This design was run with a modified .lib file in place of the original IHP SG13G2 PDK's. Gate delays, capacitances and power were changed (see the excerpt below), so these are not the results of the original IHP SG13G2. The PDK's .lef, .gds and wire RC files are unchanged.

===== config.mk =====
export PLATFORM = ihp-sg13g2
export DESIGN_NAME = hssi_lane_reset_seq
export DESIGN_NICKNAME = d
export VERILOG_FILES = /design/src/rtl/hssi_lane_reset_seq.sv
export SDC_FILE = /design/constraint.sdc
export NUM_CORES = 1
export LEC_CHECK = 0
export ABC_CLOCK_PERIOD_IN_PS = 1600
export CAP_MARGIN = 40
export CORE_MARGIN = 22
export CORE_UTILIZATION = 55
export CTS_BUF_LIST = sg13g2_buf_4 sg13g2_buf_8
export DETAILED_ROUTE_END_ITERATION = 7
export DONT_BUFFER_PORTS = 1
export LIB_FILES = /design/modified/sg13g2_stdcell_typ_1p20V_25C.lib
export PLACE_DENSITY = 0.77
export SLEW_MARGIN = 30
export SYNTH_ARGS = -nofsm -noshare
export SYNTH_HDL_FRONTEND = slang
export SYNTH_SLANG_ARGS = --single-unit
export TNS_END_PERCENT = 10

===== constraint.sdc =====
create_clock -name clk -period 1.6 [get_ports clk]
set_input_delay 0.16 -clock clk [delete_from_list [all_inputs] [get_ports clk]]
set_output_delay 0.16 -clock clk [all_outputs]
set_load 0.03 [all_outputs]

===== src/rtl/hssi_lane_reset_seq.sv =====
// Per-lane HSSI reset/bring-up sequencer: ordered TX/RX analog and digital reset release plus init handshake.
// Optional watchdog on wait states is compiled in with `define HSSI_RST_SEQ_TIMEOUT_EN.
module hssi_lane_reset_seq #(
  parameter int unsigned NUM_LN          = 4,
  parameter int unsigned ANA_RST_CYC     = 16,
  parameter int unsigned DIG_RST_CYC     = 8,
  parameter int unsigned LOCK_STABLE_CYC = 64,
  parameter int unsigned TIMEOUT_CYC     = 65536
) (
  input  logic              clk,
  input  logic              reset,
  input  logic              restart,
  input  logic              f2a_tx_pll_locked,
  input  logic              f2a_tx_cal_busy,
  input  logic              f2a_rx_cal_busy,
  input  logic [NUM_LN-1:0] f2a_rx_is_lockedtodata,
  input  logic              f2a_init_done,
  output logic [NUM_LN-1:0] a2f_tx_analogreset,
  output logic [NUM_LN-1:0] a2f_tx_digitalreset,
  output logic [NUM_LN-1:0] a2f_rx_analogreset,
  output logic [NUM_LN-1:0] a2f_rx_digitalreset,
  output logic              a2f_init_start,
  output logic              ready,
  output logic              timeout_err,
  output logic [3:0]        state_o
);

  localparam int unsigned MAX_AD  = (ANA_RST_CYC > DIG_RST_CYC) ? ANA_RST_CYC : DIG_RST_CYC;
  localparam int unsigned MAX_ADL = (MAX_AD > LOCK_STABLE_CYC) ? MAX_AD : LOCK_STABLE_CYC;
  localparam int unsigned MAX_CYC = (MAX_ADL > TIMEOUT_CYC) ? MAX_ADL : TIMEOUT_CYC;
  localparam int unsigned CNT_W   = $clog2(MAX_CYC + 1);
  localparam int unsigned SYNC_W  = NUM_LN + 4;

  localparam logic [CNT_W-1:0] ANA_LAST  = CNT_W'(ANA_RST_CYC - 1);
  localparam logic [CNT_W-1:0] ANA_HOLD  = CNT_W'(ANA_RST_CYC);
  localparam logic [CNT_W-1:0] DIG_LAST  = CNT_W'(DIG_RST_CYC - 1);
  localparam logic [CNT_W-1:0] LOCK_LAST = CNT_W'(LOCK_STABLE_CYC - 1);

  // With all status ideal, IDLE to READY takes
  // 2*ANA_RST_CYC + DIG_RST_CYC + LOCK_STABLE_CYC + 7 cycles:
  // IDLE 1, TX_PLL 1, RX_ANA release cycle 1, RX_DIG 2, INIT 2.
  typedef enum logic [3:0] {
    S_IDLE   = 4'd0,
    S_TX_ANA = 4'd1,
    S_TX_PLL = 4'd2,
    S_TX_DIG = 4'd3,
    S_RX_ANA = 4'd4,
    S_RX_CDR = 4'd5,
    S_RX_DIG = 4'd6,
    S_INIT   = 4'd7,
    S_READY  = 4'd8
  } state_t;

  state_t            state, state_d;
  logic [CNT_W-1:0]  cnt, cnt_d;
  logic              enter;
  logic              tx_ana_q, tx_ana_d;
  logic              tx_dig_q, tx_dig_d;
  logic              rx_ana_q, rx_ana_d;
  logic              rx_dig_q, rx_dig_d;
  logic              init_start_q, init_start_d;
  logic              ready_q, ready_d;

  logic [SYNC_W-1:0] sync_meta, sync_q;
  logic              pll_locked, tx_cal_busy, rx_cal_busy, init_done, rx_locked_all;

  // Two-flop synchronizers for every asynchronous status input.
  always_ff @(posedge clk) begin
    if (reset) begin
      sync_meta <= '0;
      sync_q    <= '0;
    end else begin
      sync_meta <= {f2a_tx_pll_locked, f2a_tx_cal_busy, f2a_rx_cal_busy, f2a_init_done,
                    f2a_rx_is_lockedtodata};
      sync_q    <= sync_meta;
    end
  end

  assign pll_locked    = sync_q[SYNC_W-1];
  assign tx_cal_busy   = sync_q[SYNC_W-2];
  assign rx_cal_busy   = sync_q[SYNC_W-3];
  assign init_done     = sync_q[SYNC_W-4];
  assign rx_locked_all = &sync_q[NUM_LN-1:0];

`ifdef HSSI_RST_SEQ_TIMEOUT_EN
  localparam logic [CNT_W-1:0] WD_LAST = CNT_W'(TIMEOUT_CYC - 1);

  logic [CNT_W-1:0] wd_cnt, wd_cnt_d;
  logic             timeout_q, timeout_d;
  logic             wd_watched;

  assign wd_watched = (state == S_TX_ANA) || (state == S_TX_PLL) || (state == S_RX_ANA) ||
                      (state == S_RX_CDR) || (state == S_INIT);

  always_ff @(posedge clk) begin
    if (reset) begin
      wd_cnt    <= '0;
      timeout_q <= 1'b0;
    end else begin
      wd_cnt    <= wd_cnt_d;
      timeout_q <= timeout_d;
    end
  end

  assign timeout_err = timeout_q;
`else
  assign timeout_err = 1'b0;
`endif

  always_ff @(posedge clk) begin
    if (reset) begin
      state        <= S_IDLE;
      cnt          <= '0;
      tx_ana_q     <= 1'b1;
      tx_dig_q     <= 1'b1;
      rx_ana_q     <= 1'b1;
      rx_dig_q     <= 1'b1;
      init_start_q <= 1'b0;
      ready_q      <= 1'b0;
    end else begin
      state        <= state_d;
      cnt          <= cnt_d;
      tx_ana_q     <= tx_ana_d;
      tx_dig_q     <= tx_dig_d;
      rx_ana_q     <= rx_ana_d;
      rx_dig_q     <= rx_dig_d;
      init_start_q <= init_start_d;
      ready_q      <= ready_d;
    end
  end

  // Next state; 'enter' marks any state (re)entry and clears the counters.
  always_comb begin
    state_d      = state;
    cnt_d        = (cnt == '1) ? cnt : cnt + CNT_W'(1);
    enter        = 1'b0;
    init_start_d = 1'b0;
`ifdef HSSI_RST_SEQ_TIMEOUT_EN
    timeout_d    = timeout_q;
`endif

    case (state)
      S_IDLE: begin
        state_d = S_TX_ANA;
        enter   = 1'b1;
      end
      S_TX_ANA: begin
        if ((cnt >= ANA_LAST) && !tx_cal_busy) begin
          state_d = S_TX_PLL;
          enter   = 1'b1;
        end
      end
      S_TX_PLL: begin
        if (pll_locked) begin
          state_d = S_TX_DIG;
          enter   = 1'b1;
        end
      end
      S_TX_DIG: begin
        if (!pll_locked) begin
          state_d = S_TX_PLL;
          enter   = 1'b1;
        end else if (cnt >= DIG_LAST) begin
          state_d = S_RX_ANA;
          enter   = 1'b1;
        end
      end
      S_RX_ANA: begin
        if ((cnt >= ANA_HOLD) && !rx_cal_busy) begin
          state_d = S_RX_CDR;
          enter   = 1'b1;
        end
      end
      S_RX_CDR: begin
        if (!rx_locked_all) begin
          cnt_d = '0;
        end else if (cnt >= LOCK_LAST) begin
          state_d = S_RX_DIG;
          enter   = 1'b1;
        end
      end
      S_RX_DIG: begin
        if (cnt >= CNT_W'(1)) begin
          state_d      = S_INIT;
          enter        = 1'b1;
          init_start_d = 1'b1;
        end
      end
      S_INIT: begin
        // A stale init_done from a previous run is ignored for the first INIT cycle.
        if (init_done && (cnt >= CNT_W'(1))) begin
          state_d = S_READY;
          enter   = 1'b1;
        end
      end
      S_READY: begin
        if (!pll_locked) begin
          state_d = S_TX_ANA;
          enter   = 1'b1;
        end else if (!rx_locked_all) begin
          state_d = S_RX_CDR;
          enter   = 1'b1;
        end
      end
      default: begin
        state_d = S_IDLE;
        enter   = 1'b1;
      end
    endcase

`ifdef HSSI_RST_SEQ_TIMEOUT_EN
    if (wd_watched && !enter && (wd_cnt >= WD_LAST)) begin
      state_d   = S_TX_ANA;
      enter     = 1'b1;
      timeout_d = 1'b1;
    end
`endif

    if (restart) begin
      state_d      = S_IDLE;
      enter        = 1'b1;
      init_start_d = 1'b0;
`ifdef HSSI_RST_SEQ_TIMEOUT_EN
      timeout_d    = 1'b0;
`endif
    end

    if (enter) begin
      cnt_d = '0;
    end

`ifdef HSSI_RST_SEQ_TIMEOUT_EN
    if (enter) begin
      wd_cnt_d = '0;
    end else begin
      wd_cnt_d = (wd_cnt == '1) ? wd_cnt : wd_cnt + CNT_W'(1);
    end
`endif

    // Outputs are decoded from the next state so they switch on the same edge as the state.
    tx_ana_d = (state_d == S_IDLE) || (state_d == S_TX_ANA);
    tx_dig_d = tx_ana_d || (state_d == S_TX_PLL) || (state_d == S_TX_DIG);
    rx_ana_d = tx_dig_d || ((state_d == S_RX_ANA) && (cnt_d < ANA_HOLD));
    rx_dig_d = tx_dig_d || (state_d == S_RX_ANA) || (state_d == S_RX_CDR);
    ready_d  = (state_d == S_READY);
  end

  assign a2f_tx_analogreset  = {NUM_LN{tx_ana_q}};
  assign a2f_tx_digitalreset = {NUM_LN{tx_dig_q}};
  assign a2f_rx_analogreset  = {NUM_LN{rx_ana_q}};
  assign a2f_rx_digitalreset = {NUM_LN{rx_dig_q}};
  assign a2f_init_start      = init_start_q;
  assign ready               = ready_q;
  assign state_o             = state;

endmodule


===== ihp-sg13g2_excerpts/config.mk =====
# Excerpt of ihp-sg13g2/config.mk
# A value set with ?= is a default, which the design's own settings replace.
export DONT_USE_CELLS += \
sg13g2_lgcp_1 \
sg13g2_sighold \
sg13g2_slgcp_1 \
sg13g2_dfrbp_2
export CORE_MARGIN ?= 17.5
export PLACE_DENSITY ?= 0.65
export MIN_ROUTING_LAYER    ?= Metal2
export MAX_ROUTING_LAYER    ?= Metal5

===== ihp-sg13g2_excerpts/tech.lef =====
# Excerpt of ihp-sg13g2/lef/sg13g2_tech.lef
LAYER Metal1
  TYPE ROUTING ;
  DIRECTION HORIZONTAL ;
  PITCH 0.42 ;
  WIDTH 0.16 ;
END Metal1
LAYER Metal2
  TYPE ROUTING ;
  DIRECTION VERTICAL ;
  PITCH 0.48 ;
  WIDTH 0.20 ;
END Metal2
LAYER Metal3
  TYPE ROUTING ;
  DIRECTION HORIZONTAL ;
  PITCH 0.42 ;
  WIDTH 0.20 ;
END Metal3
LAYER Metal4
  TYPE ROUTING ;
  DIRECTION VERTICAL ;
  PITCH 0.48 ;
  WIDTH 0.20 ;
END Metal4
LAYER Metal5
  TYPE ROUTING ;
  DIRECTION HORIZONTAL ;
  PITCH 0.42 ;
  WIDTH 0.20 ;
END Metal5
# Excerpt of ihp-sg13g2/lef/sg13g2_stdcell.lef
SITE CoreSite
  CLASS CORE ;
  SIZE 0.48 BY 3.78 ;
END CoreSite

===== ihp-sg13g2_excerpts/setRC.tcl =====
# Excerpt of ihp-sg13g2/setRC.tcl
# Resistance in kohm and capacitance in pF, per um of wire. Final timing uses extracted values instead.
set_layer_rc -layer Metal2 -resistance 2.53519E-03 -capacitance 1.69121E-04
set_layer_rc -layer Metal3 -resistance 1.54329E-03 -capacitance 1.82832E-04
set_layer_rc -layer Metal4 -resistance 6.31424E-04 -capacitance 1.66454E-04
set_layer_rc -layer Metal5 -resistance 6.84051E-04 -capacitance 8.57431E-05
set_wire_rc -signal -resistance 2.07259E-03 -capacitance 1.73072E-04
set_wire_rc -clock -resistance 2.48603E-03 -capacitance 1.44812E-04

===== ihp-sg13g2_excerpts/modified/cells.lib =====
/* Modified .lib (not the original IHP SG13G2 values) */
/* Excerpt of the modified library that the flow read. It holds, for a selection of cell families,
   the type with the most total area after synthesis of the first run. It also covers part of the
   worst setup path after synthesis of the first run. Delay tables are given for some arcs of that
   path, cut to the rows and columns near its slews and loads. Further tables are examples, with
   their first few index points only. Other cells, attributes and tables are omitted. */
/* /design/modified/sg13g2_stdcell_typ_1p20V_25C.lib (modified) */
library (sg13g2_stdcell_typ_1p20V_25C) {
  delay_model : table_lookup;
  capacitive_load_unit (1,pf);
  leakage_power_unit : "1pW";
  time_unit : "1ns";
  voltage_unit : "1V";
  nom_voltage : 1.2;
  power_lut_template (POWER_7x7ds1) {
    variable_1 : input_transition_time;
    variable_2 : total_output_net_capacitance;
  }
  lu_table_template (TIMING_DELAY_7x7ds1) {
    variable_1 : input_net_transition;
    variable_2 : total_output_net_capacitance;
  }
  power_lut_template (passive_POWER_7x1ds1) {
    variable_1 : input_transition_time;
  }
  cell (sg13g2_a21oi_1) {
    area : 9.072;
    cell_leakage_power : 90.4368;
    pin (Y) {
      direction : "output";
      function : "!((A1*A2)+B1)";
      max_capacitance : 0.3;
      timing () {
        related_pin : "A1";
        timing_sense : negative_unate;
        timing_type : combinational;
        cell_rise (TIMING_DELAY_7x7ds1) {
          index_1 ("0.0186, 0.0966");
          index_2 ("0.001, 0.0234");
          values ( \
            "0.0567613, 0.216231", \
            "0.0879038, 0.255506" \
          );
        }
      }
      internal_power () {
        related_pin : "B1";
        rise_power (POWER_7x7ds1) {
          index_1 ("0.0186, 0.0966, 0.174");
          index_2 ("0.001, 0.0234, 0.039");
          values ( \
            "0.00235911, 0.00282981, 0.00278639", \
            "0.00229658, 0.00256801, 0.00261854", \
            "0.00245858, 0.00248748, 0.00255008" \
          );
        }
      }
    }
    pin (A1) {
      direction : "input";
      capacitance : 0.00355643;
      rise_capacitance : 0.00352339;
      fall_capacitance : 0.00358947;
    }
    pin (A2) {
      direction : "input";
      capacitance : 0.0035984;
      rise_capacitance : 0.00365307;
      fall_capacitance : 0.00354373;
    }
    pin (B1) {
      direction : "input";
      capacitance : 0.00339638;
      rise_capacitance : 0.00347958;
      fall_capacitance : 0.00331319;
    }
  }
  cell (sg13g2_and4_1) {
    area : 14.5152;
    cell_leakage_power : 161.024;
    pin (X) {
      direction : "output";
      function : "(A*B*C*D)";
      max_capacitance : 0.3;
      timing () {
        related_pin : "A";
        timing_sense : positive_unate;
        timing_type : combinational;
        cell_rise (TIMING_DELAY_7x7ds1) {
          index_1 ("0.0186, 0.0966");
          index_2 ("0.001, 0.0234");
          values ( \
            "0.0989912, 0.171086", \
            "0.125158, 0.197849" \
          );
        }
      }
    }
    pin (A) {
      direction : "input";
      capacitance : 0.0020143;
      rise_capacitance : 0.00200294;
      fall_capacitance : 0.00202567;
    }
    pin (B) {
      direction : "input";
      capacitance : 0.00212142;
      rise_capacitance : 0.00215072;
      fall_capacitance : 0.00209211;
    }
    pin (C) {
      direction : "input";
      capacitance : 0.00211751;
      rise_capacitance : 0.00215472;
      fall_capacitance : 0.0020803;
    }
    pin (D) {
      direction : "input";
      capacitance : 0.00212428;
      rise_capacitance : 0.00216951;
      fall_capacitance : 0.00207903;
    }
  }
  cell (sg13g2_buf_1) {
    area : 7.2576;
    cell_leakage_power : 80.5314;
    pin (X) {
      direction : "output";
      function : "A";
      max_capacitance : 0.3;
    }
    pin (A) {
      direction : "input";
      capacitance : 0.00226339;
      rise_capacitance : 0.00229273;
      fall_capacitance : 0.00223405;
    }
  }
  cell (sg13g2_buf_4) {
    area : 14.5152;
    pin (X) {
      direction : "output";
      function : "A";
      max_capacitance : 1.2;
      timing () {
        related_pin : "A";
        timing_sense : positive_unate;
        timing_type : combinational;
        cell_fall (TIMING_DELAY_7x7ds1) {
          index_1 ("0.174, 0.3294, 0.6408");
          index_2 ("0.001, 0.0936, 0.156");
          values ( \
            "0.119544, 0.184148, 0.218265", \
            "0.153258, 0.222513, 0.256747", \
            "0.197807, 0.276022, 0.311171" \
          );
        }
      }
    }
    pin (A) {
      direction : "input";
      capacitance : 0.00370215;
      rise_capacitance : 0.0038592;
      fall_capacitance : 0.00354511;
    }
  }
  cell (sg13g2_dfrbpq_1) {
    area : 48.9888;
    cell_leakage_power : 449.254;
    pin (Q) {
      direction : "output";
      function : "IQ";
      max_capacitance : 0.3;
      timing () {
        related_pin : "CLK";
        timing_sense : non_unate;
        timing_type : rising_edge;
        cell_rise (TIMING_DELAY_7x7ds1) {
          index_1 ("0.0186, 0.0966, 0.174");
          index_2 ("0.001, 0.0234");
          values ( \
            "0.184448, 0.261436", \
            "0.228782, 0.306448", \
            "0.259071, 0.336595" \
          );
        }
      }
    }
    pin (CLK) {
      direction : "input";
      capacitance : 0.00307434;
      rise_capacitance : 0.00329598;
      fall_capacitance : 0.00281577;
      internal_power () {
        rise_power (passive_POWER_7x1ds1) {
          index_1 ("0.0186, 0.0966");
          values ( \
            "0.013919, 0.0134322" \
          );
        }
      }
    }
    pin (D) {
      direction : "input";
      capacitance : 0.00157578;
      rise_capacitance : 0.00156458;
      fall_capacitance : 0.00158699;
    }
    pin (RESET_B) {
      direction : "input";
      capacitance : 0.00564619;
      rise_capacitance : 0.00565721;
      fall_capacitance : 0.005637;
    }
    ff (IQ,IQN) {
      clear : "RESET_B'";
      clocked_on : "CLK";
      next_state : "D";
    }
  }
  cell (sg13g2_inv_1) {
    area : 5.4432;
    cell_leakage_power : 67.4134;
    pin (Y) {
      direction : "output";
      function : "!(A)";
      max_capacitance : 0.3;
      timing () {
        related_pin : "A";
        timing_sense : negative_unate;
        timing_type : combinational;
        cell_rise (TIMING_DELAY_7x7ds1) {
          index_1 ("0.0186, 0.0966, 0.174");
          index_2 ("0.001, 0.0234");
          values ( \
            "0.0234438, 0.0967825", \
            "0.0454101, 0.145212", \
            "0.0563836, 0.183574" \
          );
        }
      }
    }
    pin (A) {
      direction : "input";
      capacitance : 0.00237998;
      rise_capacitance : 0.00242294;
      fall_capacitance : 0.00233704;
    }
  }
  cell (sg13g2_mux2_2) {
    area : 19.9584;
    cell_leakage_power : 327.85;
    pin (X) {
      direction : "output";
      function : "(!S*A0)+(S*A1)";
      max_capacitance : 0.6;
      timing () {
        related_pin : "A0";
        timing_sense : positive_unate;
        timing_type : combinational;
        cell_rise (TIMING_DELAY_7x7ds1) {
          index_1 ("0.0186, 0.0966");
          index_2 ("0.001, 0.0468, 0.078");
          values ( \
            "0.071109, 0.132532, 0.167459", \
            "0.100874, 0.162651, 0.197521" \
          );
        }
      }
    }
    pin (A0) {
      direction : "input";
      capacitance : 0.0027998;
      rise_capacitance : 0.00283967;
      fall_capacitance : 0.00275993;
    }
    pin (A1) {
      direction : "input";
      capacitance : 0.00290402;
      rise_capacitance : 0.00294403;
      fall_capacitance : 0.00286402;
    }
    pin (S) {
      direction : "input";
      capacitance : 0.0050926;
      rise_capacitance : 0.00513949;
      fall_capacitance : 0.00504571;
    }
  }
  cell (sg13g2_nand2_1) {
    area : 7.2576;
    cell_leakage_power : 106.432;
    pin (Y) {
      direction : "output";
      function : "!(A*B)";
      max_capacitance : 0.3;
    }
    pin (A) {
      direction : "input";
      capacitance : 0.00357855;
      rise_capacitance : 0.00363027;
      fall_capacitance : 0.00352683;
    }
    pin (B) {
      direction : "input";
      capacitance : 0.00369287;
      rise_capacitance : 0.00383908;
      fall_capacitance : 0.00354665;
    }
  }
  cell (sg13g2_nand3_1) {
    area : 9.072;
    pin (Y) {
      direction : "output";
      function : "!(A*B*C)";
      max_capacitance : 0.3;
      timing () {
        related_pin : "C";
        timing_sense : negative_unate;
        timing_type : combinational;
        cell_fall (TIMING_DELAY_7x7ds1) {
          index_1 ("0.0966, 0.174");
          index_2 ("0.001, 0.0234");
          values ( \
            "0.081235, 0.219288", \
            "0.0978912, 0.245179" \
          );
        }
      }
    }
    pin (A) {
      direction : "input";
      capacitance : 0.00357091;
      rise_capacitance : 0.00361552;
      fall_capacitance : 0.00352631;
    }
    pin (B) {
      direction : "input";
      capacitance : 0.00373177;
      rise_capacitance : 0.00386249;
      fall_capacitance : 0.00360105;
    }
    pin (C) {
      direction : "input";
      capacitance : 0.00369417;
      rise_capacitance : 0.00384431;
      fall_capacitance : 0.00354403;
    }
  }
  cell (sg13g2_nor2b_1) {
    area : 9.072;
    cell_leakage_power : 127.653;
    pin (Y) {
      direction : "output";
      function : "!(A+!B_N)";
      max_capacitance : 0.3;
      internal_power () {
        related_pin : "B_N";
        rise_power (POWER_7x7ds1) {
          index_1 ("0.0186, 0.0966");
          index_2 ("0.001, 0.0234");
          values ( \
            "0.00558828, 0.0058025", \
            "0.00546067, 0.00573487" \
          );
        }
      }
    }
    pin (A) {
      direction : "input";
      capacitance : 0.00321583;
      rise_capacitance : 0.00329712;
      fall_capacitance : 0.00313454;
    }
    pin (B_N) {
      direction : "input";
      capacitance : 0.00249252;
      rise_capacitance : 0.00252574;
      fall_capacitance : 0.00245931;
    }
  }
  cell (sg13g2_nor3_2) {
    area : 16.3296;
    pin (Y) {
      direction : "output";
      function : "!(A+B+C)";
      max_capacitance : 0.6;
      timing () {
        related_pin : "A";
        timing_sense : negative_unate;
        timing_type : combinational;
        cell_rise (TIMING_DELAY_7x7ds1) {
          index_1 ("0.174, 0.3294, 0.6408");
          index_2 ("0.001, 0.0468");
          values ( \
            "0.102091, 0.300955", \
            "0.119536, 0.337407", \
            "0.138686, 0.3982" \
          );
        }
      }
      timing () {
        related_pin : "B";
        timing_sense : negative_unate;
        timing_type : combinational;
        cell_rise (TIMING_DELAY_7x7ds1) {
          index_1 ("0.174, 0.3294, 0.6408");
          index_2 ("0.001, 0.0468, 0.078");
          values ( \
            "0.0965387, 0.301948, 0.430339", \
            "0.11329, 0.348449, 0.479981", \
            "0.134351, 0.426941, 0.571894" \
          );
        }
      }
    }
    pin (A) {
      direction : "input";
      capacitance : 0.00633566;
      rise_capacitance : 0.0062633;
      fall_capacitance : 0.00640802;
    }
    pin (B) {
      direction : "input";
      capacitance : 0.00632698;
      rise_capacitance : 0.00632517;
      fall_capacitance : 0.00632878;
    }
    pin (C) {
      direction : "input";
      capacitance : 0.00612904;
      rise_capacitance : 0.00631747;
      fall_capacitance : 0.00594059;
    }
  }
  cell (sg13g2_o21ai_1) {
    area : 9.072;
    cell_leakage_power : 82.316;
    pin (Y) {
      direction : "output";
      function : "!((A1+A2)*B1)";
      max_capacitance : 0.3;
      timing () {
        related_pin : "A1";
        timing_sense : negative_unate;
        timing_type : combinational;
        cell_rise (TIMING_DELAY_7x7ds1) {
          index_1 ("0.0186, 0.0966");
          index_2 ("0.001, 0.0234");
          values ( \
            "0.0507995, 0.169957", \
            "0.0724647, 0.194584" \
          );
        }
      }
    }
    pin (A1) {
      direction : "input";
      capacitance : 0.00367499;
      rise_capacitance : 0.00377596;
      fall_capacitance : 0.00357402;
    }
    pin (A2) {
      direction : "input";
      capacitance : 0.00364125;
      rise_capacitance : 0.00384502;
      fall_capacitance : 0.00343749;
    }
    pin (B1) {
      direction : "input";
      capacitance : 0.0034985;
      rise_capacitance : 0.00359659;
      fall_capacitance : 0.00340041;
    }
  }
  cell (sg13g2_or2_1) {
    area : 9.072;
    cell_leakage_power : 122.938;
    pin (X) {
      direction : "output";
      function : "(A+B)";
      max_capacitance : 0.3;
      timing () {
        related_pin : "A";
        timing_sense : positive_unate;
        timing_type : combinational;
        cell_rise (TIMING_DELAY_7x7ds1) {
          index_1 ("0.0186, 0.0966, 0.174");
          index_2 ("0.001, 0.0234");
          values ( \
            "0.0501664, 0.108883", \
            "0.0832421, 0.142425", \
            "0.104572, 0.164529" \
          );
        }
      }
    }
    pin (A) {
      direction : "input";
      capacitance : 0.00239469;
      rise_capacitance : 0.00238552;
      fall_capacitance : 0.00240384;
    }
    pin (B) {
      direction : "input";
      capacitance : 0.00222821;
      rise_capacitance : 0.00227849;
      fall_capacitance : 0.00217791;
    }
  }
  cell (sg13g2_tiehi) {
    area : 7.2576;
    cell_leakage_power : 45.8722;
    pin (L_HI) {
      direction : "output";
      function : "1";
    }
  }
  cell (sg13g2_xor2_1) {
    area : 14.5152;
    cell_leakage_power : 114.587;
    pin (X) {
      direction : "output";
      function : "(A^B)";
      max_capacitance : 0.3;
      timing () {
        related_pin : "A";
        timing_sense : non_unate;
        timing_type : combinational;
        cell_rise (TIMING_DELAY_7x7ds1) {
          index_1 ("0.0186, 0.0966, 0.174");
          index_2 ("0.001, 0.0234, 0.039");
          values ( \
            "0.046981, 0.152534, 0.224826", \
            "0.0698717, 0.179014, 0.251542", \
            "0.08388, 0.201304, 0.274439" \
          );
        }
      }
    }
    pin (A) {
      direction : "input";
      capacitance : 0.00712413;
      rise_capacitance : 0.00720893;
      fall_capacitance : 0.00703933;
    }
    pin (B) {
      direction : "input";
      capacitance : 0.00636816;
      rise_capacitance : 0.00646879;
      fall_capacitance : 0.00626752;
    }
  }
}

# results with the modified .lib
==> Yosys cells after proc, flatten, opt, wreduce, memory -nomap -nowiden <==
Cells that the tools add are included.
{ "op_classes": {"mux": 30, "order_cmp": 6, "eq_ne": 15, "reduce_logical": 16, "shift": 0, "mul": 0, "bitwise": 1, "addsub": 1, "n_div": 0} }
{ "op_table": {"columns": ["operator", "count"], "rows": [
  ["17-bit two-way mux", 4],
  ["4-bit two-way mux", 12],
  ["4-bit case mux with 9 select lines", 1],
  ["4-bit by 3-bit equality test with 1-bit output (second input constant)", 6],
  ["17-bit by 1-bit adder with 17-bit output (second input constant)", 1],
  ["17-bit equality test (second input constant)", 1],
  ["17-bit by 1-bit >= comparator with 1-bit output (second input constant)", 1],
  ["17-bit by 3-bit >= comparator with 1-bit output (second input constant)", 1],
  ["17-bit by 4-bit >= comparator with 1-bit output (second input constant)", 1],
  ["17-bit by 5-bit >= comparator with 1-bit output (second input constant)", 1],
  ["17-bit by 6-bit >= comparator with 1-bit output (second input constant)", 1],
  ["17-bit by 5-bit < comparator with 1-bit output (second input constant)", 1],
  ["4-bit by 2-bit equality test with 1-bit output (second input constant)", 4],
  ["1-bit two-way mux", 12],
  ["4-bit by 1-bit equality test with 1-bit output (second input constant)", 2],
  ["4-bit equality test (second input constant)", 2],
  ["4-bit zero test", 2],
  ["1-bit case mux with 8 select lines", 1],
  ["1-bit logical OR", 6],
  ["1-bit logical AND", 4],
  ["4-bit AND reduction", 1],
  ["3-bit OR reduction", 1],
  ["1-bit zero test", 2],
  ["1-bit NOT", 1]
]} }
{ "totals": {"mem_bits_ro": 0, "output_inout_bits": 23, "input_bits": 11, "latch_bits": 0, "elab_cells": 79, "ff_bits": 43, "mem_bits_rw": 0, "mem_count": 0} }

==> Longest topological paths before layout <==
Gate-level depths: netlist of the first run.
{ "depth": {"word_depth": 11, "depth_mapped": 9, "depth_no_buf": 6} }

==> Least setup slack after synthesis of the first run <==
OpenSTA, ideal clock, no wires.
{ "synth_timing": {"path_kind": "register -> register", "startpoint": "register cnt[0]", "endpoint": "register cnt[4]", "synth_period_minus_slack_ns": 1.685, "setup_ns": 0.150, "setup_slack_ns": -0.085, "stages_incl_launch_ff": 8, "t_arrival_ns": 1.534, "required_ns": 1.450, "path_buffers": 1, "path_cell_list": "dfrbpq_1 nand4_1 nor3_2 nand3_1 nor3_2 nand3_1 buf_4 a21oi_1"} }
{ "synth_via": {"elab_chain_len": 6, "elab_cells_between_ends": 24, "cone_classes": "1 x add/sub; 5 x order compare; 1 x eq/ne; 14 x mux; 3 x reduce/logical"} }
{ "synth_rtl": {"columns": ["element", "line_no", "rtl"], "rows": [
  ["from (decl)", "55", "logic [CNT_W-1:0] cnt, cnt_d;"],
  ["from (signal assigned)", "122", "cnt <= cnt_d;"],
  ["17-bit by 6-bit >= comparator with 1-bit output, or another cell as far along", "177", "end else if (cnt >= LOCK_LAST) begin"],
  ["1-bit two-way mux, or another cell as far along", "177", null],
  ["1-bit two-way mux, on equally long branches", null, null],
  ["1-bit case mux with 8 select lines", "142", "case (state)"],
  ["1-bit two-way mux", "219", "if (restart) begin"],
  ["17-bit two-way mux (*)", "228", "if (enter) begin"]
]} }
Every way passes the cells marked *; elsewhere a longest branch is shown, timed or not.
A chain may end at the register's enable or synchronous reset.

==> Worst setup path in the final report of the first run <==
{ "layout_timing": {"startpoint": "register cnt[13]", "endpoint": "register cnt[6]"} }
Same word-level chain as after synthesis.

==> Use of the excerpt's cells after synthesis of the first run <==
{ "synth_cell_usage": {"columns": ["cell", "count", "area_um2"], "rows": [
  ["dfrbpq_1", 42, 2057.5],
  ["nor2b_1", 22, 199.6],
  ["a21oi_1", 21, 190.5],
  ["buf_1", 25, 181.4],
  ["nand2_1", 17, 123.4],
  ["o21ai_1", 9, 81.6],
  ["xor2_1", 5, 72.6],
  ["nand3_1", 7, 63.5],
  ["and4_1", 3, 43.5],
  ["or2_1", 4, 36.3],
  ["nor3_2", 2, 32.7],
  ["buf_4", 2, 29.0],
  ["inv_1", 5, 27.2],
  ["mux2_2", 1, 20.0],
  ["tiehi", 1, 7.3],
  ["types not in the excerpt (16)", 69, 729.4],
  ["all cells", 235, 3895.5]
]} }

==> Slew, load and delay along the worst setup path after synthesis of the first run <==
OpenSTA, ideal clock, no wires.
{ "synth_path_start": {"path_kind": "register -> register", "launch_clk_at_ns": 0.0000} }
{ "synth_path_arcs": {"columns": ["cell", "pins", "edge_in_out", "in_slew_ns", "fanout", "load_cap_pF", "arc_delay_ns", "out_arrival_ns"], "rows": [
  ["dfrbpq_1", "CLK->Q", "rise->rise", 0.0000, 6, 0.0234, 0.2505, 0.2505],
  ["nand4_1", "D->Y", "rise->fall", 0.1214, 6, 0.0252, 0.3059, 0.5564],
  ["nor3_2", "A->Y", "fall->rise", 0.2980, 5, 0.0198, 0.2038, 0.7602],
  ["nand3_1", "C->Y", "rise->fall", 0.1634, 4, 0.0189, 0.2121, 0.9723],
  ["nor3_2", "B->Y", "fall->rise", 0.1811, 2, 0.0090, 0.1334, 1.1057],
  ["nand3_1", "C->Y", "rise->fall", 0.1012, 6, 0.0214, 0.2084, 1.3141],
  ["buf_4", "A->X", "fall->fall", 0.1948, 10, 0.0359, 0.1486, 1.4627],
  ["a21oi_1", "A1->Y", "fall->rise", 0.0459, 1, 0.0016, 0.0718, 1.5345]
]} }
{ "synth_path_end": {"t_arrival_ns": 1.5345, "required_ns": 1.4498, "setup_slack_ns": -0.0846} }

# results with the modified .lib
==> results of run 1 <==
## final cells by class
cell class | count | area (µm²) | area share (%)
Inverter | 5 | 27.2 | 0.584
Clock inverter | 1 | 5.44 | 0.117
Sequential cell | 42 | 2070 | 44.4
Clock buffer | 15 | 218 | 4.67
Tie cell | 43 | 312 | 6.70
Timing Repair Buffer | 42 | 374 | 8.02
Multi-Input combinational cell | 157 | 1650 | 35.5
## where the power goes
group / switching, mW / internal [mW]
clock network: 0.254 / 0.585
registers: 0.00625 / 1.79
logic: 0.0346 / 0.0338
total: 0.294 / 2.41
## registers in the layout, indices dropped and copies added, names as in the netlist, 3 cells and up
| register | count |
|---|---|
| cnt | 17 |
| sync_meta | 8 |
| sync_q | 8 |
| state_o | 3 |
## cell usage in the layout (no fill, tap or decap), drive strengths merged
cell	n
dlygate4sd3	2
nand2	17
a21o	7
o21ai	9
nand4	10
tielo	1
or4	1
nor2b	22
mux2	1
a221oi	5
a21oi	21
buf	55
dfrbpq	42
nand3b	1
nand3	7
or2	6
inv	6
nor4	4
and2	3
and3	3
nor3	8
xnor2	4
xor2	5
or3	1
nand2b	6
and4	3
nor2	13
tiehi	42
## critical path, stage by stage (launching register included)
cell and delay [ns]:
dfrbpq_2 0.23, nor4_2 0.20, nand4_1 0.19, a221oi_1 0.27
nand4_1 0.19, or3_1 0.22, buf_8 0.11, a21oi_1 0.07
## logic make-up (layout without fill, tap and decap cells)
kind of cell	after synthesis	in the layout	synth area share (%)
flip-flops	42	42	52.8
AND/OR/NAND/NOR	105	105	25.2
buffers and inverters	34	63	6.57
other	2	43	0.373
XOR/XNOR	9	9	3.35
AO/OA/AOI/OAI	42	42	11.1
multiplexers	1	1	0.512
## final timing paths
check                     start      endpoint  cells after the start
setup / recovery        cnt[13]        cnt[6]                      7
hold / removal    f2a_init_done  sync_meta[4]                      1
hold reg to reg    sync_meta[3]     sync_q[3]                      1
setup reg to reg        cnt[13]        cnt[6]                      7
## synthesized netlist by cell type (6+ instances only)
| master | count | area (µm²) |
|---|---|---|
| a21oi_1 | 21 | 191 |
| nand2b_1 | 6 | 54.4 |
| nand3_1 | 7 | 63.5 |
| nand2_1 | 17 | 123 |
| nor3_1 | 6 | 54.4 |
| buf_1 | 25 | 181 |
| a21o_1 | 7 | 88.9 |
| nand4_1 | 10 | 109 |
| o21ai_1 | 9 | 81.6 |
| nor2b_1 | 22 | 200 |
| nor2_1 | 13 | 94.3 |
| dfrbpq_1 | 42 | 2060 |
## per-layer routing
layer / vias up / track usage (%) / share of wire, %
Metal1: 913 / - / -
Metal2: 725 / 14.1 / 56
Metal3: 40 / 7.97 / 42
Metal4: 0 / 0.0296 / 2.5
Metal5: - / 0 / 0
## repair_timing
item / in CTS / in global routing
endpoints found under the hold margin: 13 / 0
resized for setup: 0 / 20
setup buffers: 3 / 4
hold buffers: 2 / 0
endpoints found under the setup margin: 14 / 17
pin swaps: 5 / 7
## through the flow
stage                     cells  util (%)  power (mW)  hold WS (ns)
final                       305      66.7        2.71        0.0287
after global routing        305      66.7        2.76       0.00404
after CTS                   300      64.7        2.71        0.0198
after detailed placement    279      60.7        1.87         0.231
after global placement      279      60.7        1.87         0.226
after floorplan             276         -        1.87         0.253
==> results.json, run 1 <==
{
  "clk_pin_slew_worst_paths_ns": 0.05,
  "outcome": "finished, violations left",
  "cts_tree": "built",
  "io_buffers": 0,
  "finalHoldViolations": 0,
  "grt_pass1_vias": 1714,
  "post_dp_cell_area_mm2": 0.00424,
  "antenna_found_initial": 0,
  "first_pass_iters": 4,
  "relSlewSlack_pct": 76.6,
  "crit_type": "reg -> reg",
  "die_y_um": 128,
  "dieArea_mm2": 0.0164,
  "start_kind": "register",
  "rsz0062_at_grt": "yes",
  "die_w_um": 128,
  "dp_slack_ns": -0.0277,
  "cts-root-buf": "buf_4",
  "skew_ns": 0.00788,
  "fanout_violations": 0,
  "nets": 311,
  "start_util_pct": 55.8,
  "period_needed_ns": 1.63,
  "drtIter0Drc": 67,
  "htree_num_levels": 3,
  "fin_ws_ns": -0.0257,
  "fin_area_mm2": 0.00466,
  "p_leak_nw": 136,
  "track_usage_pct": 5.33,
  "max-vdd-ir-drop_mv": 5.01,
  "finalSetupViolCount": 14,
  "rows": 22,
  "post_drt_wl_per_cell_um": 20.2,
  "fillers": 357,
  "drive_gt1_share_pct": 15.4,
  "antenna_cells": 0,
  "grt_pass1_wl_um": 9710,
  "critPathMaxFanout": 8,
  "wl_metal3_um": 2580,
  "worstPathRequired_ns": 1.67,
  "syn_inst": 235,
  "route.metal4.wl_um": 153,
  "clock-sinks": 42,
  "violations": "setup timing",
  "yosys_register_bits": 42,
  "power_density_mw_per_mm2": 581,
  "num_io_pins": 34,
  "vias_per_cell": 5.50,
  "max_freq_ghz": 0.615,
  "arrival_ns": 1.69,
  "critPathCaptureType": "register",
  "drc_errors": 0,
  "r2r_slack_ns": -0.03,
  "netlist_area_mm2": 0.00390,
  "synth_ff_type": "dfrbpq_1",
  "grt-ovfl-total": 0,
  "wirelength_um": 6160,
  "cts_buffer_depth": 2,
  "cts_made_buffers": 9,
  "ant_nets": 0,
  "dp_hpwl_um": 4430,
  "vias": 1678,
  "fin_setup_tns_ns": -0.227,
  "grt_max_degree": 14,
  "drv_cap": 0,
  "post-route-period-util_pct": 102,
  "core_mm2": 0.00699,
  "yosysWarnings": 1,
  "taps": 0,
  "final_max_slew_viol_count": 0,
  "ys_types": 31,
  "avgSynthCellArea_um2": 16.6,
  "insertion_delay_ns": 0.22,
  "yosysSeqAreaShare_pct": 52.8,
  "tightest_slew_ns": 0.587,
  "globalplace.congestion": 0.486,
  "hold_class": "in -> reg",
  "wl_metal2_um": 3430,
  "area_growth_syn_to_layout_pct": 19.6
}
Power figures use the tool's default switching activity.
==> run 2: changes to the inputs <==
--- a/config.mk
+++ b/config.mk
@@ -8,12 +8,12 @@
 export ABC_CLOCK_PERIOD_IN_PS = 1600
 export CAP_MARGIN = 40
 export CORE_MARGIN = 22
-export CORE_UTILIZATION = 55
+export CORE_UTILIZATION = 57
 export CTS_BUF_LIST = sg13g2_buf_4 sg13g2_buf_8
 export DETAILED_ROUTE_END_ITERATION = 7
 export DONT_BUFFER_PORTS = 1
 export LIB_FILES = /design/modified/sg13g2_stdcell_typ_1p20V_25C.lib
-export PLACE_DENSITY = 0.77
+export PLACE_DENSITY = 0.79
 export SLEW_MARGIN = 30
 export SYNTH_ARGS = -nofsm -noshare
 export SYNTH_HDL_FRONTEND = slang
# results with the modified .lib
==> run 2 against run 1 <==
  * Critical path type unchanged
  * Utilization is 3.8 points higher
  * Cell count is 0.66% higher
  * The run still ends with setup timing unresolved
  * Hold slack better by 0.0015 ns
  * Largest power group unchanged
  * Maximum frequency is 1.4% higher
  * Global-route usage is 0.081 points higher
  * Largest cell class unchanged
  * Highest routed layer unchanged
  * Power hardly changed
==> results.json, run 2 (synthesized netlist as in run 1, its figures left out) <==
{
  "start_util_pct": 59.4,
  "track_usage_pct": 5.41,
  "drv_cap": 0,
  "period_needed_ns": 1.60,
  "die_w_um": 127,
  "fillers": 328,
  "comb_power_share_pct": 2.7,
  "clk_pin_slew_worst_paths_ns": 0.05,
  "skew_ns": 0.00404,
  "final_max_slew_viol_count": 0,
  "power_density_mw_per_mm2": 586,
  "cts_buffer_depth": 2,
  "grt-ovfl-total": 0,
  "antenna_found_initial": 0,
  "largest_registers": "cnt x17, sync_meta x8, sync_q x8",
  "wirelength_um": 6470,
  "taps": 0,
  "p_seq_share_pct": 66.4,
  "start_kind": "register",
  "intPower_mw": 2.42,
  "critPathCaptureType": "register",
  "fanout_violations": 0,
  "top_register": "cnt",
  "grt_pass1_wl_um": 9460,
  "p_switching_uw": 293,
  "htree_num_levels": 3,
  "critPathMaxStageDelay_ns": 0.30,
  "design_power_total_mw": 2.71,
  "nets": 313,
  "io_buffers": 0,
  "fin_area_mm2": 0.00462,
  "post_dp_cell_area_mm2": 0.00422,
  "dp_cells": 279,
  "globalplace.congestion": 0.489,
  "tightest_slew_ns": 0.587,
  "max-vdd-ir-drop_mv": 5.88,
  "arrival_ns": 1.66,
  "vias_per_cell": 5.58,
  "crit_type": "reg -> reg",
  "fin_setup_tns_ns": -0.00295,
  "grt_max_degree": 12,
  "hold_class": "in -> reg",
  "p_leak_nw": 116,
  "mostFrequentLayoutCell": "tiehi",
  "drive_gt1_share_pct": 10.7,
  "grt_pass1_vias": 1634,
  "first_pass_iters": 4,
  "outcome": "finished, violations left",
  "critPathMaxFanout": 7,
  "violations": "setup timing",
  "p_clk_share_pct": 30.9,
  "switching_share_pct": 10.8,
  "num_io_pins": 34,
  "cts_made_buffers": 9,
  "critical_path.most_common_cell": "nand4_1",
  "finalSetupViolCount": 1,
  "rsz0062_at_grt": "yes",
  "post_drt_wl_per_cell_um": 21.1,
  "die_y_um": 127,
  "worstPathRequired_ns": 1.66,
  "post-route-period-util_pct": 100,
  "fin_ws_ns": -0.00295,
  "max_freq_ghz": 0.624,
  "drc_errors": 0,
  "relSlewSlack_pct": 76.6,
  "vias": 1712,
  "cp_num_buf_inv": 1,
  "crit_slowest_cell": "a221oi_1",
  "layout_common_cells": "tiehi (42), dfrbpq_1 (39), buf_1 (36), nor2b_1 (22), a21oi_1 (18)",
  "hold-path-cell-count": 1,
  "cts_tree": "built",
  "ant_nets": 0,
  "worstPathCellList": "nor4_2, nand4_1, a221oi_1, nand4_1, or3_1, buf_4, a21oi_1",
  "layout.cells.non_filler": 307,
  "worst-path-stages": 7,
  "reg2reg_depth": 7,
  "area_growth_syn_to_layout_pct": 18.6,
  "dp_slack_ns": 0.00691,
  "cts-root-buf": "buf_4",
  "antenna_cells": 0,
  "dp_hpwl_um": 4550,
  "clock-sinks": 42,
  "drtIter0Drc": 117,
  "dieArea_mm2": 0.0160,
  "finalHoldViolations": 0,
  "core_mm2": 0.00655,
  "cpLargestDelayFamily": "simple AND/OR/NAND/NOR gates",
  "largest_register_ffs": 17,
  "rows": 21,
  "insertion_delay_ns": 0.22
}
==> run 2: worst register-to-register path: stages, from the launching register on <==
cell	delay, ns
dfrbpq_2	0.23
nor4_2	0.17
nand4_1	0.20
a221oi_1	0.30
nand4_1	0.18
or3_1	0.17
buf_4	0.10
a21oi_1	0.10
==> run 2: repair_timing <==
item | CTS | global route
endpoints found under the hold margin | 5 | 2
resized for setup | 1 | 8
endpoints found under the setup margin | 15 | 18
setup buffers | 2 | 4
hold buffers | 3 | 2
pin swaps | 3 | 7
==> run 2: cell type report <==
class                           instances  area [µm²]  area share (%)
Tie cell                               43         312            6.76
Sequential cell                        42        2060            44.7
Timing Repair Buffer                   44         381            8.25
Clock inverter                          1        5.44           0.118
Clock buffer                           15         218            4.71
Inverter                                5        27.2           0.589
Multi-Input combinational cell        157        1610            34.9
==> run 2: metrics by stage <==
step                      util (%)  hold WS (ns)
after global placement        64.5         0.225
after detailed placement      64.5         0.229
after global routing          70.5       0.00125
final                         70.5        0.0301
after CTS                     68.9        0.0207
after floorplan                  -         0.253
==> run 2: final timing paths <==
path | from | slack, ns | endpoint
worst max register to register | cnt[12] | -0.003 | cnt[10]
worst max-delay path | cnt[12] | -0.003 | cnt[10]
worst min register to register | sync_meta[0] | 0.29 | sync_q[0]
worst min-delay path | f2a_rx_is_lockedtodata[2] | 0.03 | sync_meta[2]
==> run 2: metal layers <==
layer   track usage (%)  routed length (µm)  vias up  share of wire (%)
Metal5                0                   0        -                  0
Metal2             13.3                3330      731                 52
Metal1                -                   -      923                  -
Metal4            0.178                 322        0                5.0
Metal3             8.74                2810       58                 43
==> run 2: power groups by stage <==
stage	clock [mW]	combinational, mW	sequential [mW]
floorplan	0	0.0490	1.82
global placement	0	0.0502	1.82
detailed placement	0	0.0504	1.82
CTS	0.848	0.0629	1.80
global route	0.884	0.0792	1.80
finish	0.836	0.0730	1.80
==> run 3: changes to the inputs <==
--- a/config.mk
+++ b/config.mk
@@ -5,15 +5,15 @@
 export SDC_FILE = /design/constraint.sdc
 export NUM_CORES = 1
 export LEC_CHECK = 0
-export ABC_CLOCK_PERIOD_IN_PS = 1600
+export ABC_CLOCK_PERIOD_IN_PS = 1800
 export CAP_MARGIN = 40
 export CORE_MARGIN = 22
-export CORE_UTILIZATION = 57
+export CORE_UTILIZATION = 63
 export CTS_BUF_LIST = sg13g2_buf_4 sg13g2_buf_8
 export DETAILED_ROUTE_END_ITERATION = 7
 export DONT_BUFFER_PORTS = 1
 export LIB_FILES = /design/modified/sg13g2_stdcell_typ_1p20V_25C.lib
-export PLACE_DENSITY = 0.79
+export PLACE_DENSITY = 0.83
 export SLEW_MARGIN = 30
 export SYNTH_ARGS = -nofsm -noshare
 export SYNTH_HDL_FRONTEND = slang
==> constraint.sdc (replaced) <==
create_clock -name clk -period 1.8 [get_ports clk]
set_input_delay 0.18 -clock clk [delete_from_list [all_inputs] [get_ports clk]]
set_output_delay 0.18 -clock clk [all_outputs]
set_load 0.03 [all_outputs]
# results with the modified .lib
==> run 3 against run 2 <==
  * The flow now finishes without violations
  * Via count is 5.5% lower
  * Hold slack got worse by 0.013 ns
  * Critical path depth unchanged
  * Clock-buffer cell count unchanged
  * Critical endpoint is now cnt[3]
  * Clock skew increased by 0.0053 ns
  * Sequential share of layout area up 2.0 points
  * Die area decreased by 6.3%
==> results.json, run 3 (synthesized netlist as in run 1, its figures left out) <==
{
  "power_density_mw_per_mm2": 540,
  "first_pass_iters": 4,
  "die_y_um": 123,
  "io_buffers": 0,
  "start_kind": "register",
  "vias_per_cell": 5.61,
  "fin_area_mm2": 0.00441,
  "largest_register_ffs": 17,
  "critPathCaptureType": "register",
  "final_max_slew_viol_count": 0,
  "cpLargestDelayFamily": "simple AND/OR/NAND/NOR gates",
  "taps": 0,
  "area_growth_syn_to_layout_pct": 13.3,
  "r2r_slack_ns": 0.15,
  "grt-ovfl-total": 0,
  "fin_setup_tns_ns": 0,
  "ff_latch_area_mm2": 0.00206,
  "rsz0062_at_grt": "no",
  "crit_slowest_cell": "dfrbpq_1",
  "drtIter0Drc": 64,
  "critPathMaxStageDelay_ns": 0.27,
  "worstPathRequired_ns": 1.86,
  "post_drt_wl_per_cell_um": 19.7,
  "antenna_cells": 0,
  "htree_num_levels": 3,
  "core_mm2": 0.00591,
  "grt_pass1_wl_um": 9470,
  "critical_path.most_common_cell": "nand4_1",
  "rows": 20,
  "fillers": 264,
  "multi_input_area_mm2": 0.00160,
  "grt_max_degree": 21,
  "ant_nets": 0,
  "cts_buffer_depth": 2,
  "arrival_ns": 1.70,
  "drive_gt1_share_pct": 9.38,
  "vias": 1617,
  "post-route-period-util_pct": 91.5,
  "cts_tree": "built",
  "crit_type": "reg -> reg",
  "tightest_slew_ns": 0.600,
  "clk_pin_slew_worst_paths_ns": 0.04,
  "outcome": "finished clean",
  "cts-root-buf": "buf_4",
  "cp_num_buf_inv": 1,
  "nets": 295,
  "fanout_violations": 0,
  "finalSetupViolCount": 0,
  "clock-sinks": 42,
  "die_w_um": 123,
  "start_util_pct": 65.9,
  "worstPathCellList": "nor4_2, nand4_1, a221oi_1, nand4_1, or3_1, buf_1, a21oi_1",
  "layout.cells.non_filler": 288,
  "max-vdd-ir-drop_mv": 9.29,
  "largest_registers": "cnt x17, sync_meta x8, sync_q x8",
  "post_dp_cell_area_mm2": 0.00412,
  "layout_common_cells": "dfrbpq_1 (42), tiehi (42), nor2b_1 (22), buf_1 (22), a21oi_1 (21)",
  "cts_made_buffers": 9,
  "drc_errors": 0,
  "grt_pass1_vias": 1619,
  "dp_cells": 268,
  "insertion_delay_ns": 0.22,
  "skew_ns": 0.00930,
  "finalHoldViolations": 0,
  "dp_hpwl_um": 4290,
  "max_freq_ghz": 0.607,
  "design_power_total_mw": 2.38,
  "wirelength_um": 5670,
  "drv_cap": 0,
  "relSlewSlack_pct": 76.1,
  "globalplace.congestion": 0.490,
  "top_register": "cnt",
  "track_usage_pct": 5.52,
  "p_leak_nw": 95.1,
  "dieArea_mm2": 0.0150,
  "period_needed_ns": 1.65,
  "num_io_pins": 34,
  "antenna_found_initial": 0,
  "hold_class": "in -> reg",
  "critPathMaxFanout": 5
}
==> run 3: metal layers <==
layer	vias to the layer above	global-route usage, %	wire length, µm
Metal5	-	0	0
Metal2	689	14.0	2910
Metal3	45	8.63	2570
Metal1	883	-	-
Metal4	0	0.123	196
==> run 3: area by class of cell <==
class / instances / area share, %
multi-input cells: 157 / 36.2
inverters: 5 / 0.617
tie cells: 43 / 7.07
repair buffers: 26 / 4.60
flip-flops and latches: 42 / 46.6
clock buffers: 15 / 4.93
==> run 3: timing repair <==
| item | 4_1_cts | 5_1_grt |
|---|---|---|
| hold buffers | 0 | 1 |
| gates cloned | 0 | 0 |
| hold endpoints to repair | 0 | 3 |
| setup buffers | 1 | 3 |
| endpoints found under the setup margin | 4 | 14 |
| pin swaps | 1 | 4 |
| resized for setup | 0 | 4 |
==> run 3: report_power, final <==
part,switching (mW),total [mW],internal (mW)
Clock,0.217,0.735,0.518
Combinational,0.0268,0.0507,0.0239
Sequential,0.00553,1.60,1.59
Total,0.249,2.38,2.13
==> run 3: worst paths after layout <==
path | start | endpoint | cells past startpoint
max | cnt[14] | cnt[3] | 7
min | reset | sync_q[0] | 1
max reg2reg | cnt[14] | cnt[3] | 7
min reg2reg | sync_meta[2] | sync_q[2] | 1
==> run 3: stage by stage <==
step | hold slack [ns] | worst slack (ns) | util (%)
floorplan | 0.273 | 0.115 | -
global placement | 0.247 | 0.113 | 69.7
detailed placement | 0.249 | 0.00986 | 69.7
CTS | 0.00895 | 0.0151 | 73.5
global route | 0.00206 | 0.00826 | 74.6
finish | 0.0176 | 0.154 | 74.6
